--- src/rtl/nr_mem_pkg.sv ---
// rtl/nr_mem_pkg.sv - shared types and constants for the nanoRisk RAM arbiter
package nr_mem_pkg;

  localparam int DEF_AW = 8;
  localparam int DEF_DW = 8;

  localparam logic OWN_FETCH = 1'b0;
  localparam logic OWN_DATA  = 1'b1;

  typedef enum logic [1:0] {
    IDLE  = 2'd0,
    WRITE = 2'd1,
    READ  = 2'd2,
    ACK   = 2'd3
  } state_e;

endpackage

--- src/rtl/nr_rr_pick2.sv ---
// rtl/nr_rr_pick2.sv - combinational two-way round-robin pick
module nr_rr_pick2 (
  input  logic req0,
  input  logic req1,
  input  logic last,
  output logic gnt,
  output logic valid,
  output logic conflict
);

  always_comb begin
    valid    = req0 | req1;
    conflict = req0 & req1;
    // On a tie the requester that did not win last time goes first
    if (conflict) gnt = ~last;
    else          gnt = req1;
  end

endmodule

--- src/rtl/nr_mem_arbiter.sv ---
// rtl/nr_mem_arbiter.sv - fetch/data arbiter and access sequencer for the shared RAM
module nr_mem_arbiter
  import nr_mem_pkg::*;
#(
  parameter int AW     = DEF_AW,
  parameter int DW     = DEF_DW,
  parameter int RD_LAT = 1
) (
  input  logic          clk,
  input  logic          clr,
  input  logic          f_req,
  input  logic [AW-1:0] f_adr,
  output logic [DW-1:0] f_rdata,
  output logic          f_ack,
  input  logic          d_req,
  input  logic          d_we,
  input  logic [AW-1:0] d_adr,
  input  logic [DW-1:0] d_wdata,
  output logic [DW-1:0] d_rdata,
  output logic          d_ack,
  output logic [DW-1:0] mem_in,
  output logic [AW-1:0] mem_adrin,
  output logic [AW-1:0] mem_adrout,
  output logic          mem_canWr,
  output logic          mem_canRd,
  input  logic [DW-1:0] mem_out,
  output logic          busy,
  output logic          owner,
  output logic [7:0]    conflicts
);

  localparam int CW = (RD_LAT > 1) ? $clog2(RD_LAT) : 1;

  state_e        state_q, state_d;
  logic          owner_q, owner_d;
  logic [7:0]    conflicts_q, conflicts_d;
  logic [CW-1:0] rd_cnt_q, rd_cnt_d;
  logic [DW-1:0] f_rdata_q, f_rdata_d;
  logic [DW-1:0] d_rdata_q, d_rdata_d;
  logic [DW-1:0] mem_in_q, mem_in_d;
  logic [AW-1:0] mem_adrin_q, mem_adrin_d;
  logic [AW-1:0] mem_adrout_q, mem_adrout_d;

  logic pick_gnt, pick_valid, pick_conflict;
  logic gnt_we, rd_last;

  nr_rr_pick2 u_pick (
    .req0     (f_req),
    .req1     (d_req),
    .last     (owner_q),
    .gnt      (pick_gnt),
    .valid    (pick_valid),
    .conflict (pick_conflict)
  );

  // Fetch port is read-only, so only a data grant can become a write
  assign gnt_we  = (pick_gnt == OWN_DATA) & d_we;
  assign rd_last = (rd_cnt_q == CW'(RD_LAT - 1));

  always_ff @(posedge clk) begin
    if (clr) begin
      state_q      <= IDLE;
      owner_q      <= OWN_DATA;
      conflicts_q  <= '0;
      rd_cnt_q     <= '0;
      f_rdata_q    <= '0;
      d_rdata_q    <= '0;
      mem_in_q     <= '0;
      mem_adrin_q  <= '0;
      mem_adrout_q <= '0;
    end else begin
      state_q      <= state_d;
      owner_q      <= owner_d;
      conflicts_q  <= conflicts_d;
      rd_cnt_q     <= rd_cnt_d;
      f_rdata_q    <= f_rdata_d;
      d_rdata_q    <= d_rdata_d;
      mem_in_q     <= mem_in_d;
      mem_adrin_q  <= mem_adrin_d;
      mem_adrout_q <= mem_adrout_d;
    end
  end

  always_comb begin
    state_d = state_q;
    case (state_q)
      IDLE:    if (pick_valid) state_d = gnt_we ? WRITE : READ;
      WRITE:   state_d = ACK;
      READ:    if (rd_last) state_d = ACK;
      ACK:     state_d = IDLE;
      default: state_d = IDLE;
    endcase
  end

  always_comb begin
    owner_d      = owner_q;
    conflicts_d  = conflicts_q;
    rd_cnt_d     = rd_cnt_q;
    f_rdata_d    = f_rdata_q;
    d_rdata_d    = d_rdata_q;
    mem_in_d     = mem_in_q;
    mem_adrin_d  = mem_adrin_q;
    mem_adrout_d = mem_adrout_q;
    if (state_q == IDLE) begin
      if (pick_conflict && conflicts_q != 8'hFF) conflicts_d = conflicts_q + 8'd1;
      if (pick_valid) begin
        owner_d = pick_gnt;
        if (gnt_we) begin
          mem_adrin_d = d_adr;
          mem_in_d    = d_wdata;
        end else begin
          mem_adrout_d = (pick_gnt == OWN_DATA) ? d_adr : f_adr;
        end
      end
    end else if (state_q == READ) begin
      if (rd_last) begin
        rd_cnt_d = '0;
        if (owner_q == OWN_DATA) d_rdata_d = mem_out;
        else                     f_rdata_d = mem_out;
      end else begin
        rd_cnt_d = rd_cnt_q + CW'(1);
      end
    end
  end

  always_comb begin
    mem_canWr  = (state_q == WRITE);
    mem_canRd  = (state_q == READ);
    f_ack      = (state_q == ACK) && (owner_q == OWN_FETCH);
    d_ack      = (state_q == ACK) && (owner_q == OWN_DATA);
    busy       = (state_q != IDLE);
    owner      = owner_q;
    conflicts  = conflicts_q;
    f_rdata    = f_rdata_q;
    d_rdata    = d_rdata_q;
    mem_in     = mem_in_q;
    mem_adrin  = mem_adrin_q;
    mem_adrout = mem_adrout_q;
  end

endmodule

--- config.mk ---
export PLATFORM = ihp-sg13g2
export DESIGN_NAME = nr_mem_arbiter
export DESIGN_NICKNAME = d
export VERILOG_FILES = /design/src/rtl/nr_mem_pkg.sv /design/src/rtl/nr_rr_pick2.sv /design/src/rtl/nr_mem_arbiter.sv
export SDC_FILE = /design/constraint.sdc
export NUM_CORES = 1
export LEC_CHECK = 0
export ABC_AREA = 0
export BUFFER_PORTS_ARGS = -buffer_cell sg13g2_buf_2
export CAP_MARGIN = 10
export CELL_PAD_IN_SITES_DETAIL_PLACEMENT = 0
export CELL_PAD_IN_SITES_GLOBAL_PLACEMENT = 1
export CORE_MARGIN = 20
export CORE_UTILIZATION = 40
export CTS_CLUSTER_DIAMETER = 30
export DETAILED_ROUTE_END_ITERATION = 8
export PLACE_DENSITY_LB_ADDON = 0.1
export SETUP_SLACK_MARGIN = 0.15
export SLEW_MARGIN = 20
export SYNTH_ARGS = -nofsm -noshare
export SYNTH_HDL_FRONTEND = slang
export SYNTH_SLANG_ARGS = --single-unit
--- constraint.sdc ---
create_clock -name clk -period 1.1 [get_ports clk]
set_input_delay 0.165 -clock clk [delete_from_list [all_inputs] [get_ports clk]]
set_output_delay 0.165 -clock clk [all_outputs]
set_load 0.05 [all_outputs]
==> results of run 1 <==
flip-flops by register name (all words and copies together), names as in the netlist:
name,count
mem_in,8
owner,1
mem_adrin,8
state_q,2
mem_adrout,8
f_rdata,8
d_rdata,8
conflicts,8
area by class of cell:
cell class	instances	area, sq um	area share [%]
inverter	4	34.5	0.533
multi-input combinational	192	1990	30.7
tie	51	370	5.73
clock buffer	9	131	2.02
clock inverter	5	27.2	0.421
timing repair buffer	133	1400	21.6
sequential	51	2520	39.0
path summary, 6_finish.rpt:
| path | start | to | slack (ns) | depth (start not counted) |
|---|---|---|---|---|
| hold / removal | clr | conflicts[7] | 0.09 | 2 |
| hold reg to reg | f_rdata[5] | f_rdata[5] | 0.30 | 2 |
| setup reg to reg | state_q[0] | mem_adrin[0] | 0.12 | 6 |
| setup / recovery | state_q[0] | mem_adrin[0] | 0.12 | 6 |
worst register-to-register path: cells and delay by family (launching register included):
| family | cells | stage delay (ns) |
|---|---|---|
| simple gates | 3 | 0.36 |
| buf+inv | 2 | 0.22 |
| flops | 1 | 0.21 |
| compound gates | 1 | 0.06 |
per-stage QoR:
step	std cells	instance area, sq um
6_report	445	6460
5_1_grt	445	6460
4_1_cts	427	6070
3_5_place_dp	407	5750
3_3_place_gp	407	5750
2_1_floorplan	314	4960
cell families (layout without fill, tap and decap cells):
logic type      Yosys count  count (layout)  synth area share, %
other cells               1              51                0.159
simple gates            128             128                 24.9
compound gates           64              64                 14.9
flops                    51              51                 54.7
buf+inv                  20             151                 5.32
layer usage:
| layer | track usage (%) | up-vias | part of all wire, % |
|---|---|---|---|
| Metal3 | 10.4 | 28 | 43 |
| Metal1 | - | 1252 | - |
| Metal5 | 0 | - | 0 |
| Metal4 | 0 | 0 | 1.2 |
| Metal2 | 16.7 | 1014 | 55 |
power by group through the flow:
stage / sequential [W] / clock (W) / combinational [W]
final: 0.00267 / 0.000736 / 0.000739
after global routing: 0.00267 / 0.000829 / 0.000793
after CTS: 0.00266 / 0.000763 / 0.000646
after detailed placement: 0.00270 / 0 / 0.000603
after global placement: 0.00270 / 0 / 0.000598
after floorplan: 0.00284 / 0 / 0.000264
synth_stat cells:
cell type  count  area share (%)
a21oi_1       40             7.9
a21oi_2       10             3.2
a221oi_1       8             2.5
a22oi_1        2            0.47
and2_1         1            0.20
and3_1        11             3.1
and4_1         2            0.64
buf_1          8             1.3
buf_16         1            0.99
buf_2          3            0.60
buf_4          1            0.32
buf_8          3             1.5
dfrbpq_1      51              55
inv_1          3            0.36
inv_4          1            0.24
nand2_1       62             9.8
nand2_2       11             2.6
nand2b_1       2            0.40
nand3_1        3            0.60
nand4_1        4            0.95
nor2_1        15             2.4
nor2_2         2            0.48
nor2b_1        5            0.99
nor2b_2        2            0.56
nor3_1         3            0.60
nor3_2         1            0.36
nor4_2         1            0.48
o21ai_1        4            0.79
or2_1          1            0.20
or3_1          2            0.56
tiehi          1            0.16
repair_timing:
action	4_1_cts	5_1_grt
setup buffers	6	18
endpoints found under the hold margin	0	0
endpoints found under the setup margin	30	53
pin swaps	5	34
gates resized for setup	21	50
==> results.cfg, run 1 <==
[placement]
pre_cts_ws_ns = 0.0810
finalWeightedCongestion = 0.545
dp_hpwl_mm = 7.96
port_buffers = 90

[synth]
yosysWarnings = 1
synth_cell_types = 31
ys_seq_area_share_pct = 54.7
ys_seq_elements = 51
synth_area_sq_um = 4570
avgSynthCellArea_sq_um = 17.3
synthCells = 264

[die]
initial_utilization_pct = 42.0
num_io_pins = 91
row_count = 27
fp.dieW_um = 147
core_sq_um = 10900
die_y_um = 147
n_tap_cell = 0
die_area_sq_um = 21600

[sta]
tightestPinTransition_ns = 0.226
post-route-min-period_ns = 0.985
finalHoldViolCount = 0
skew_ns = 0.0104
setup_viol = 0
fmax_mhz = 1020
holdWs_ns = 0.0896
drv_fanout = 0
maxSlewViolCount = 0
relSlewSlack_pct = 91.0
rsz0062_at_grt = yes
min_period_over_period_pct = 89.5
finalSetupTns_ns = 0
fin_ws_ns = 0.115

[clocking]
cts_sinks = 51
cts_tree = done
ctsHoldBuffers = 0
cts_inserted_buffers = 9
clockRootBuffer = buf_4
clk_pin_slew_worst_paths_ns = 0.06
htree_levels = 3
clkLatencyLatePin_ns = 0.24
cts_max_path_buffers = 2

[routing]
route.detailed.drc = 0
postRouteAntennaNets = 0
wl_metal2_mm = 5.75
wl_per_cell_um = 23.3
routed_via_density = 5.16
wl_metal3_mm = 4.49
totalWireLength_mm = 10.4
routed-via-count = 2294
drt_pre_antenna_iters = 4
dr_wl_metal4_um = 122
drtIter0Drc = 82

[worst_setup_path]
crit_fanout = 8
arrival_ns = 1.10
worstPathRequired_ns = 1.21
setup.worst_path.start_class = register
path_cells = nor2_2, buf_2, and4_2, buf_8, nand2_2, a21oi_2
slowest_delay_ns = 0.22
worst-path-buf-inv = 2
critical-path-top-delay-family = simple AND/OR/NAND/NOR gates
cp-end-kind = register
worstSetupPathType = register to register
crit_slowest_cell = and4_2

[power]
power-per-cell-area_nw_per_um2 = 641
p_leak_nw = 311
p_int_w = 0.00324
swShare_pct = 21.8
power.switching_w = 0.000904
clkPwrFrac_pct = 17.8
seq_power_share_pct = 64.4
combPwrFrac_pct = 17.8
power_w = 0.00414
irDropWorstVdd_v = 0.0124

[cells_and_area]
final_net_count = 479
num_antenna_cells = 0
layout_commonest_cell = buf_2
fill_cells = 607
layout_common_cells = buf_2, tiehi, dfrbpq_1
drive_above_1_share_pct = 45.6
layout-area-overhead-vs-synth_pct = 41.5
utilization_pct = 59.4

[run]
maxCapViolations = 0

[global_route]
grt_overflow = 0
grt_use_total_pct = 6.57
antenna_found_initial = 0
grt_pass1_wl_mm = 15.7
grt_start_max_net_pins = 9
first_global_vias = 2428

[min_path]
hold_class = input port to register

[outcome]
status = finished clean
Power figures use the tool's default switching activity.
==> run 2, diff against run 1 <==
--- a/config.mk
+++ b/config.mk
@@ -14,6 +14,7 @@
 export CORE_UTILIZATION = 40
 export CTS_CLUSTER_DIAMETER = 30
 export DETAILED_ROUTE_END_ITERATION = 8
+export MAX_ROUTING_LAYER = Metal4
 export PLACE_DENSITY_LB_ADDON = 0.1
 export SETUP_SLACK_MARGIN = 0.15
 export SLEW_MARGIN = 20
==> run 2 against run 1 <==
Against the previous run:
- cell count rose by 0.45%
- power decreased by 0.31%
- sequential power about the same
- global-route usage rose by 2.6 points
- routed wire length barely moved
- critical endpoint unchanged
- critical path depth unchanged
==> results.cfg, run 2 (synthesis gave the netlist of run 1 again) <==
[outcome]
status = finished clean

[worst_setup_path]
worstPathRequired_ns = 1.21
rr_worst_depth = 6
cp-end-kind = register
path_cells = nor2_2, buf_2, and4_2, buf_8, nand2_2, a21oi_2
setup.worst_path.start_class = register
arrival_ns = 1.09
slowest_delay_ns = 0.22
crit_fanout = 8
r2r_slack_ns = 0.12
worstSetupPathType = register to register
worst-path-buf-inv = 2
worst-path-stages = 6
crit_slowest_cell = and4_2
critical-path-top-delay-family = simple AND/OR/NAND/NOR gates

[cells_and_area]
stdcell_count = 447
layout_commonest_cell = buf_2
num_antenna_cells = 0
layout_common_cells = buf_2, tiehi, dfrbpq_1
fill_cells = 614
final_net_count = 481
layout-area-overhead-vs-synth_pct = 41.4
drive_above_1_share_pct = 44.5

[sta]
post-route-min-period_ns = 0.984
holdWs_ns = 0.0898
min_period_over_period_pct = 89.5
rsz0062_at_grt = yes
finalSetupTns_ns = 0
setup_viol = 0
skew_ns = 0.0101
maxSlewViolCount = 0
tightestPinTransition_ns = 0.228
relSlewSlack_pct = 90.9
fmax_mhz = 1020
finalHoldViolCount = 0
drv_fanout = 0

[power]
p_leak_nw = 310
power-per-cell-area_nw_per_um2 = 639
irDropWorstVdd_v = 0.0122

[routing]
routed-via-count = 2287
route.detailed.drc = 0
drtIter0Drc = 86
routed_via_density = 5.12
postRouteAntennaNets = 0
drt_pre_antenna_iters = 4
wl_per_cell_um = 23.2
totalWireLength_mm = 10.4

[run]
maxCapViolations = 0

[clocking]
cts_inserted_buffers = 9
cts_tree = done
clockRootBuffer = buf_4
clkLatencyLatePin_ns = 0.24
htree_levels = 3
ctsHoldBuffers = 0
cts_max_path_buffers = 2
clk_pin_slew_worst_paths_ns = 0.06
cts_sinks = 51

[min_path]
hold_class = input port to register
hold_depth = 2

[placement]
port_buffers = 90
dp_hpwl_mm = 7.96
finalWeightedCongestion = 0.678
dp_cells = 407

[die]
num_io_pins = 91
row_count = 27
n_tap_cell = 0
die_y_um = 147
die_area_sq_um = 21600
initial_utilization_pct = 42.0
core_sq_um = 10900
fp.dieW_um = 147

[global_route]
grt_start_max_net_pins = 9
grt_overflow = 0
first_global_vias = 2432
antenna_found_initial = 0
grt_use_total_pct = 9.16
grt_pass1_wl_mm = 15.7
==> run 2: changes by cell type in the layout (fill, tap and decap cells not counted), sizes merged <==
cell,previous run,this run
buf,142,144
==> run 2: stage by stage <==
stage	utilization [%]	total power (W)	setup WS [ns]	area (sq um)
floorplan	-	0.00311	0.140	4960
global placement	52.9	0.00329	0.106	5750
detailed placement	52.9	0.00330	0.0810	5750
CTS	55.8	0.00407	0.125	6070
global route	59.4	0.00429	0.0640	6460
finish	59.4	0.00413	0.116	6460
==> run 2: path summary, 6_finish.rpt <==
path,startpoint,endpoint
setup / recovery,state_q[0],mem_adrin[0]
hold / removal,clr,conflicts[7]
setup reg to reg,state_q[0],mem_adrin[0]
hold reg to reg,f_rdata[5],f_rdata[5]
==> run 2: layout make-up <==
class	instances	area [sq um]	area share, %
multi-input cells	192	1980	30.6
tie cells	51	370	5.73
clock buffers	9	131	2.02
flip-flops and latches	51	2520	39.0
clock inverters	5	27.2	0.421
inverters	4	34.5	0.534
repair buffers	135	1400	21.7
==> run 2: timing repair <==
| action | CTS | global route |
|---|---|---|
| setup endpoints to repair | 30 | 53 |
| pin swaps | 5 | 33 |
| setup buffers | 6 | 20 |
| gates resized for setup | 21 | 44 |
==> run 2: routing by layer <==
metal   routed length, um  global-route usage, %
Metal2               5660                   16.7
Metal5                  0                      -
Metal3               4540                   10.3
Metal4                153                      0
==> run 2: power breakdown <==
group / internal, W / total [W] / switching, W
clock: 0.000316 / 0.000731 / 0.000415
combinational: 0.000288 / 0.000732 / 0.000444
sequential: 0.00263 / 0.00266 / 0.0000365
==> run 3, diff against run 2 <==
--- a/config.mk
+++ b/config.mk
@@ -7,16 +7,16 @@
 export LEC_CHECK = 0
 export ABC_AREA = 0
 export BUFFER_PORTS_ARGS = -buffer_cell sg13g2_buf_2
-export CAP_MARGIN = 10
+export CAP_MARGIN = 25
 export CELL_PAD_IN_SITES_DETAIL_PLACEMENT = 0
 export CELL_PAD_IN_SITES_GLOBAL_PLACEMENT = 1
 export CORE_MARGIN = 20
 export CORE_UTILIZATION = 40
 export CTS_CLUSTER_DIAMETER = 30
 export DETAILED_ROUTE_END_ITERATION = 8
+export GPL_TIMING_DRIVEN = 0
 export MAX_ROUTING_LAYER = Metal4
 export PLACE_DENSITY_LB_ADDON = 0.1
-export SETUP_SLACK_MARGIN = 0.15
 export SLEW_MARGIN = 20
 export SYNTH_ARGS = -nofsm -noshare
 export SYNTH_HDL_FRONTEND = slang
==> run 3 against run 2 <==
Against the previous run:
- critical path depth rose by 3
- non-clock buffer count is 14 lower
- first-iteration DRC count grew 2.3%
- worst setup slack lost 0.071 ns
==> results.cfg, run 3 (synthesis gave the netlist of run 1 again) <==
[cells_and_area]
utilization_pct = 56.7
regArea_sq_um = 2500
multi_input_area_sq_um = 1830
num_antenna_cells = 0
drive_above_1_share_pct = 33.5
layout_commonest_cell = buf_2
final_net_count = 467
layout-area-overhead-vs-synth_pct = 35.0
finalInstanceArea_sq_um = 6170
stdcell_count = 433
layout_common_cells = buf_2, nand2_1, tiehi
fill_cells = 639

[power]
power-per-cell-area_nw_per_um2 = 656
power_w = 0.00405
p_leak_nw = 322
irDropWorstVdd_v = 0.00806

[routing]
wl_metal2_mm = 5.42
wl_per_cell_um = 23.4
routed_via_density = 5.13
dr_wl_metal4_um = 139
totalWireLength_mm = 10.1
drtIter0Drc = 88
routed-via-count = 2222
wl_metal3_mm = 4.56
route.detailed.drc = 0
postRouteAntennaNets = 0
drt_pre_antenna_iters = 4

[sta]
post-route-min-period_ns = 1.06
fin_ws_ns = 0.0447
tightestPinTransition_ns = 0.229
min_period_over_period_pct = 95.9
finalHoldViolCount = 0
rsz0062_at_grt = yes
fmax_mhz = 948
drv_fanout = 0
relSlewSlack_pct = 90.9
setup_viol = 0
skew_ns = 0.00171
maxSlewViolCount = 0

[worst_setup_path]
crit_fanout = 8
worstSetupPathType = register to register
r2r-end = mem_in[1]
worstPathRequired_ns = 1.21
reg2reg_from = owner
arrival_ns = 1.16
setup.worst_path.start_class = register
rr_worst_depth = 9
cp-end-kind = register
r2r_slack_ns = 0.04

[global_route]
grt_pass1_wl_mm = 15.7
antenna_found_initial = 0
grt_use_total_pct = 9.05
first_global_vias = 2431
grt_overflow = 0
grt_start_max_net_pins = 9

[die]
initial_utilization_pct = 42.0
row_count = 27
die_area_sq_um = 21600
n_tap_cell = 0
die_y_um = 147
num_io_pins = 91
core_sq_um = 10900
fp.dieW_um = 147

[placement]
dp_hpwl_mm = 8.00
dp_cells = 415
pre_cts_ws_ns = -0.279
place_area_sq_um = 5830
finalWeightedCongestion = 0.679
port_buffers = 89

[clocking]
cts_sinks = 51
clkLatencyLatePin_ns = 0.23
cts_tree = done
cts_max_path_buffers = 2
clk_pin_slew_worst_paths_ns = 0.05
ctsHoldBuffers = 0
clockRootBuffer = buf_4
htree_levels = 3
cts_inserted_buffers = 9

[outcome]
status = finished clean

[min_path]
hold_class = input port to register
worstHoldStart = d_wdata[7]
min_to = mem_in[7]
hold_depth = 3

[run]
maxCapViolations = 0
## run 3: cell count changes in the layout (fill, tap and decap cells not counted), sizes merged
cell | before | now
buf | 144 | 130
## run 3: critical path, stage by stage, from the launching register on
cell and delay (ns):
dfrbpq_2 0.20, buf_8 0.08, buf_16 0.07, nand2_2 0.05, and4_1 0.19, buf_8 0.09
buf_16 0.07, buf_16 0.07, nand2_2 0.05, a21oi_2 0.05
## run 3: final cells by class
class / instances / area share [%]
Buffer: 16 / 3.74
Clock buffer: 9 / 2.12
Clock inverter: 5 / 0.441
Inverter: 4 / 0.441
Multi-Input combinational cell: 192 / 29.6
Sequential cell: 51 / 40.6
Tie cell: 51 / 6.00
Timing Repair Buffer: 105 / 17.0
## run 3: worst max-delay path by stage
| stage | startpoint | to | slack, ns | cells past startpoint |
|---|---|---|---|---|
| after floorplan | conflicts[2] | conflicts[4] | 0.05 | 4 |
| after global placement | state_q[0] | mem_in[6] | 0.05 | 6 |
| after detailed placement | state_q[1] | mem_in[6] | -0.28 | 8 |
| after CTS | owner | mem_in[1] | 0.005 | 9 |
| after global routing | owner | mem_adrout[6] | -0.01 | 6 |
| final | owner | mem_in[1] | 0.04 | 9 |
## run 3: power by group
part	switching, W	internal [W]
clock	0.000407	0.000316
combinational	0.000419	0.000246
sequential	0.0000344	0.00263
## run 3: stage by stage
step	TNS, ns	hold slack, ns
finish	0	0.0947
global route	-0.0139	0.0714
CTS	0	0.0826
detailed placement	-2.94	0.289
global placement	0	0.286
floorplan	0	0.264
## run 3: per-layer routing
layer / part of all wire [%] / up-vias / track usage [%]
Metal1: - / 1229 / -
Metal2: 54 / 969 / 16.3
Metal3: 45 / 24 / 10.4
Metal4: 1.4 / 0 / 0
Metal5: 0 / - / -
## run 3: repair_timing
| item | 4_1_cts | 5_1_grt |
|---|---|---|
| endpoints found under the setup margin | 22 | 19 |
| setup buffers | 1 | 3 |
| pin swaps | 1 | 2 |
| resized for setup | 15 | 9 |
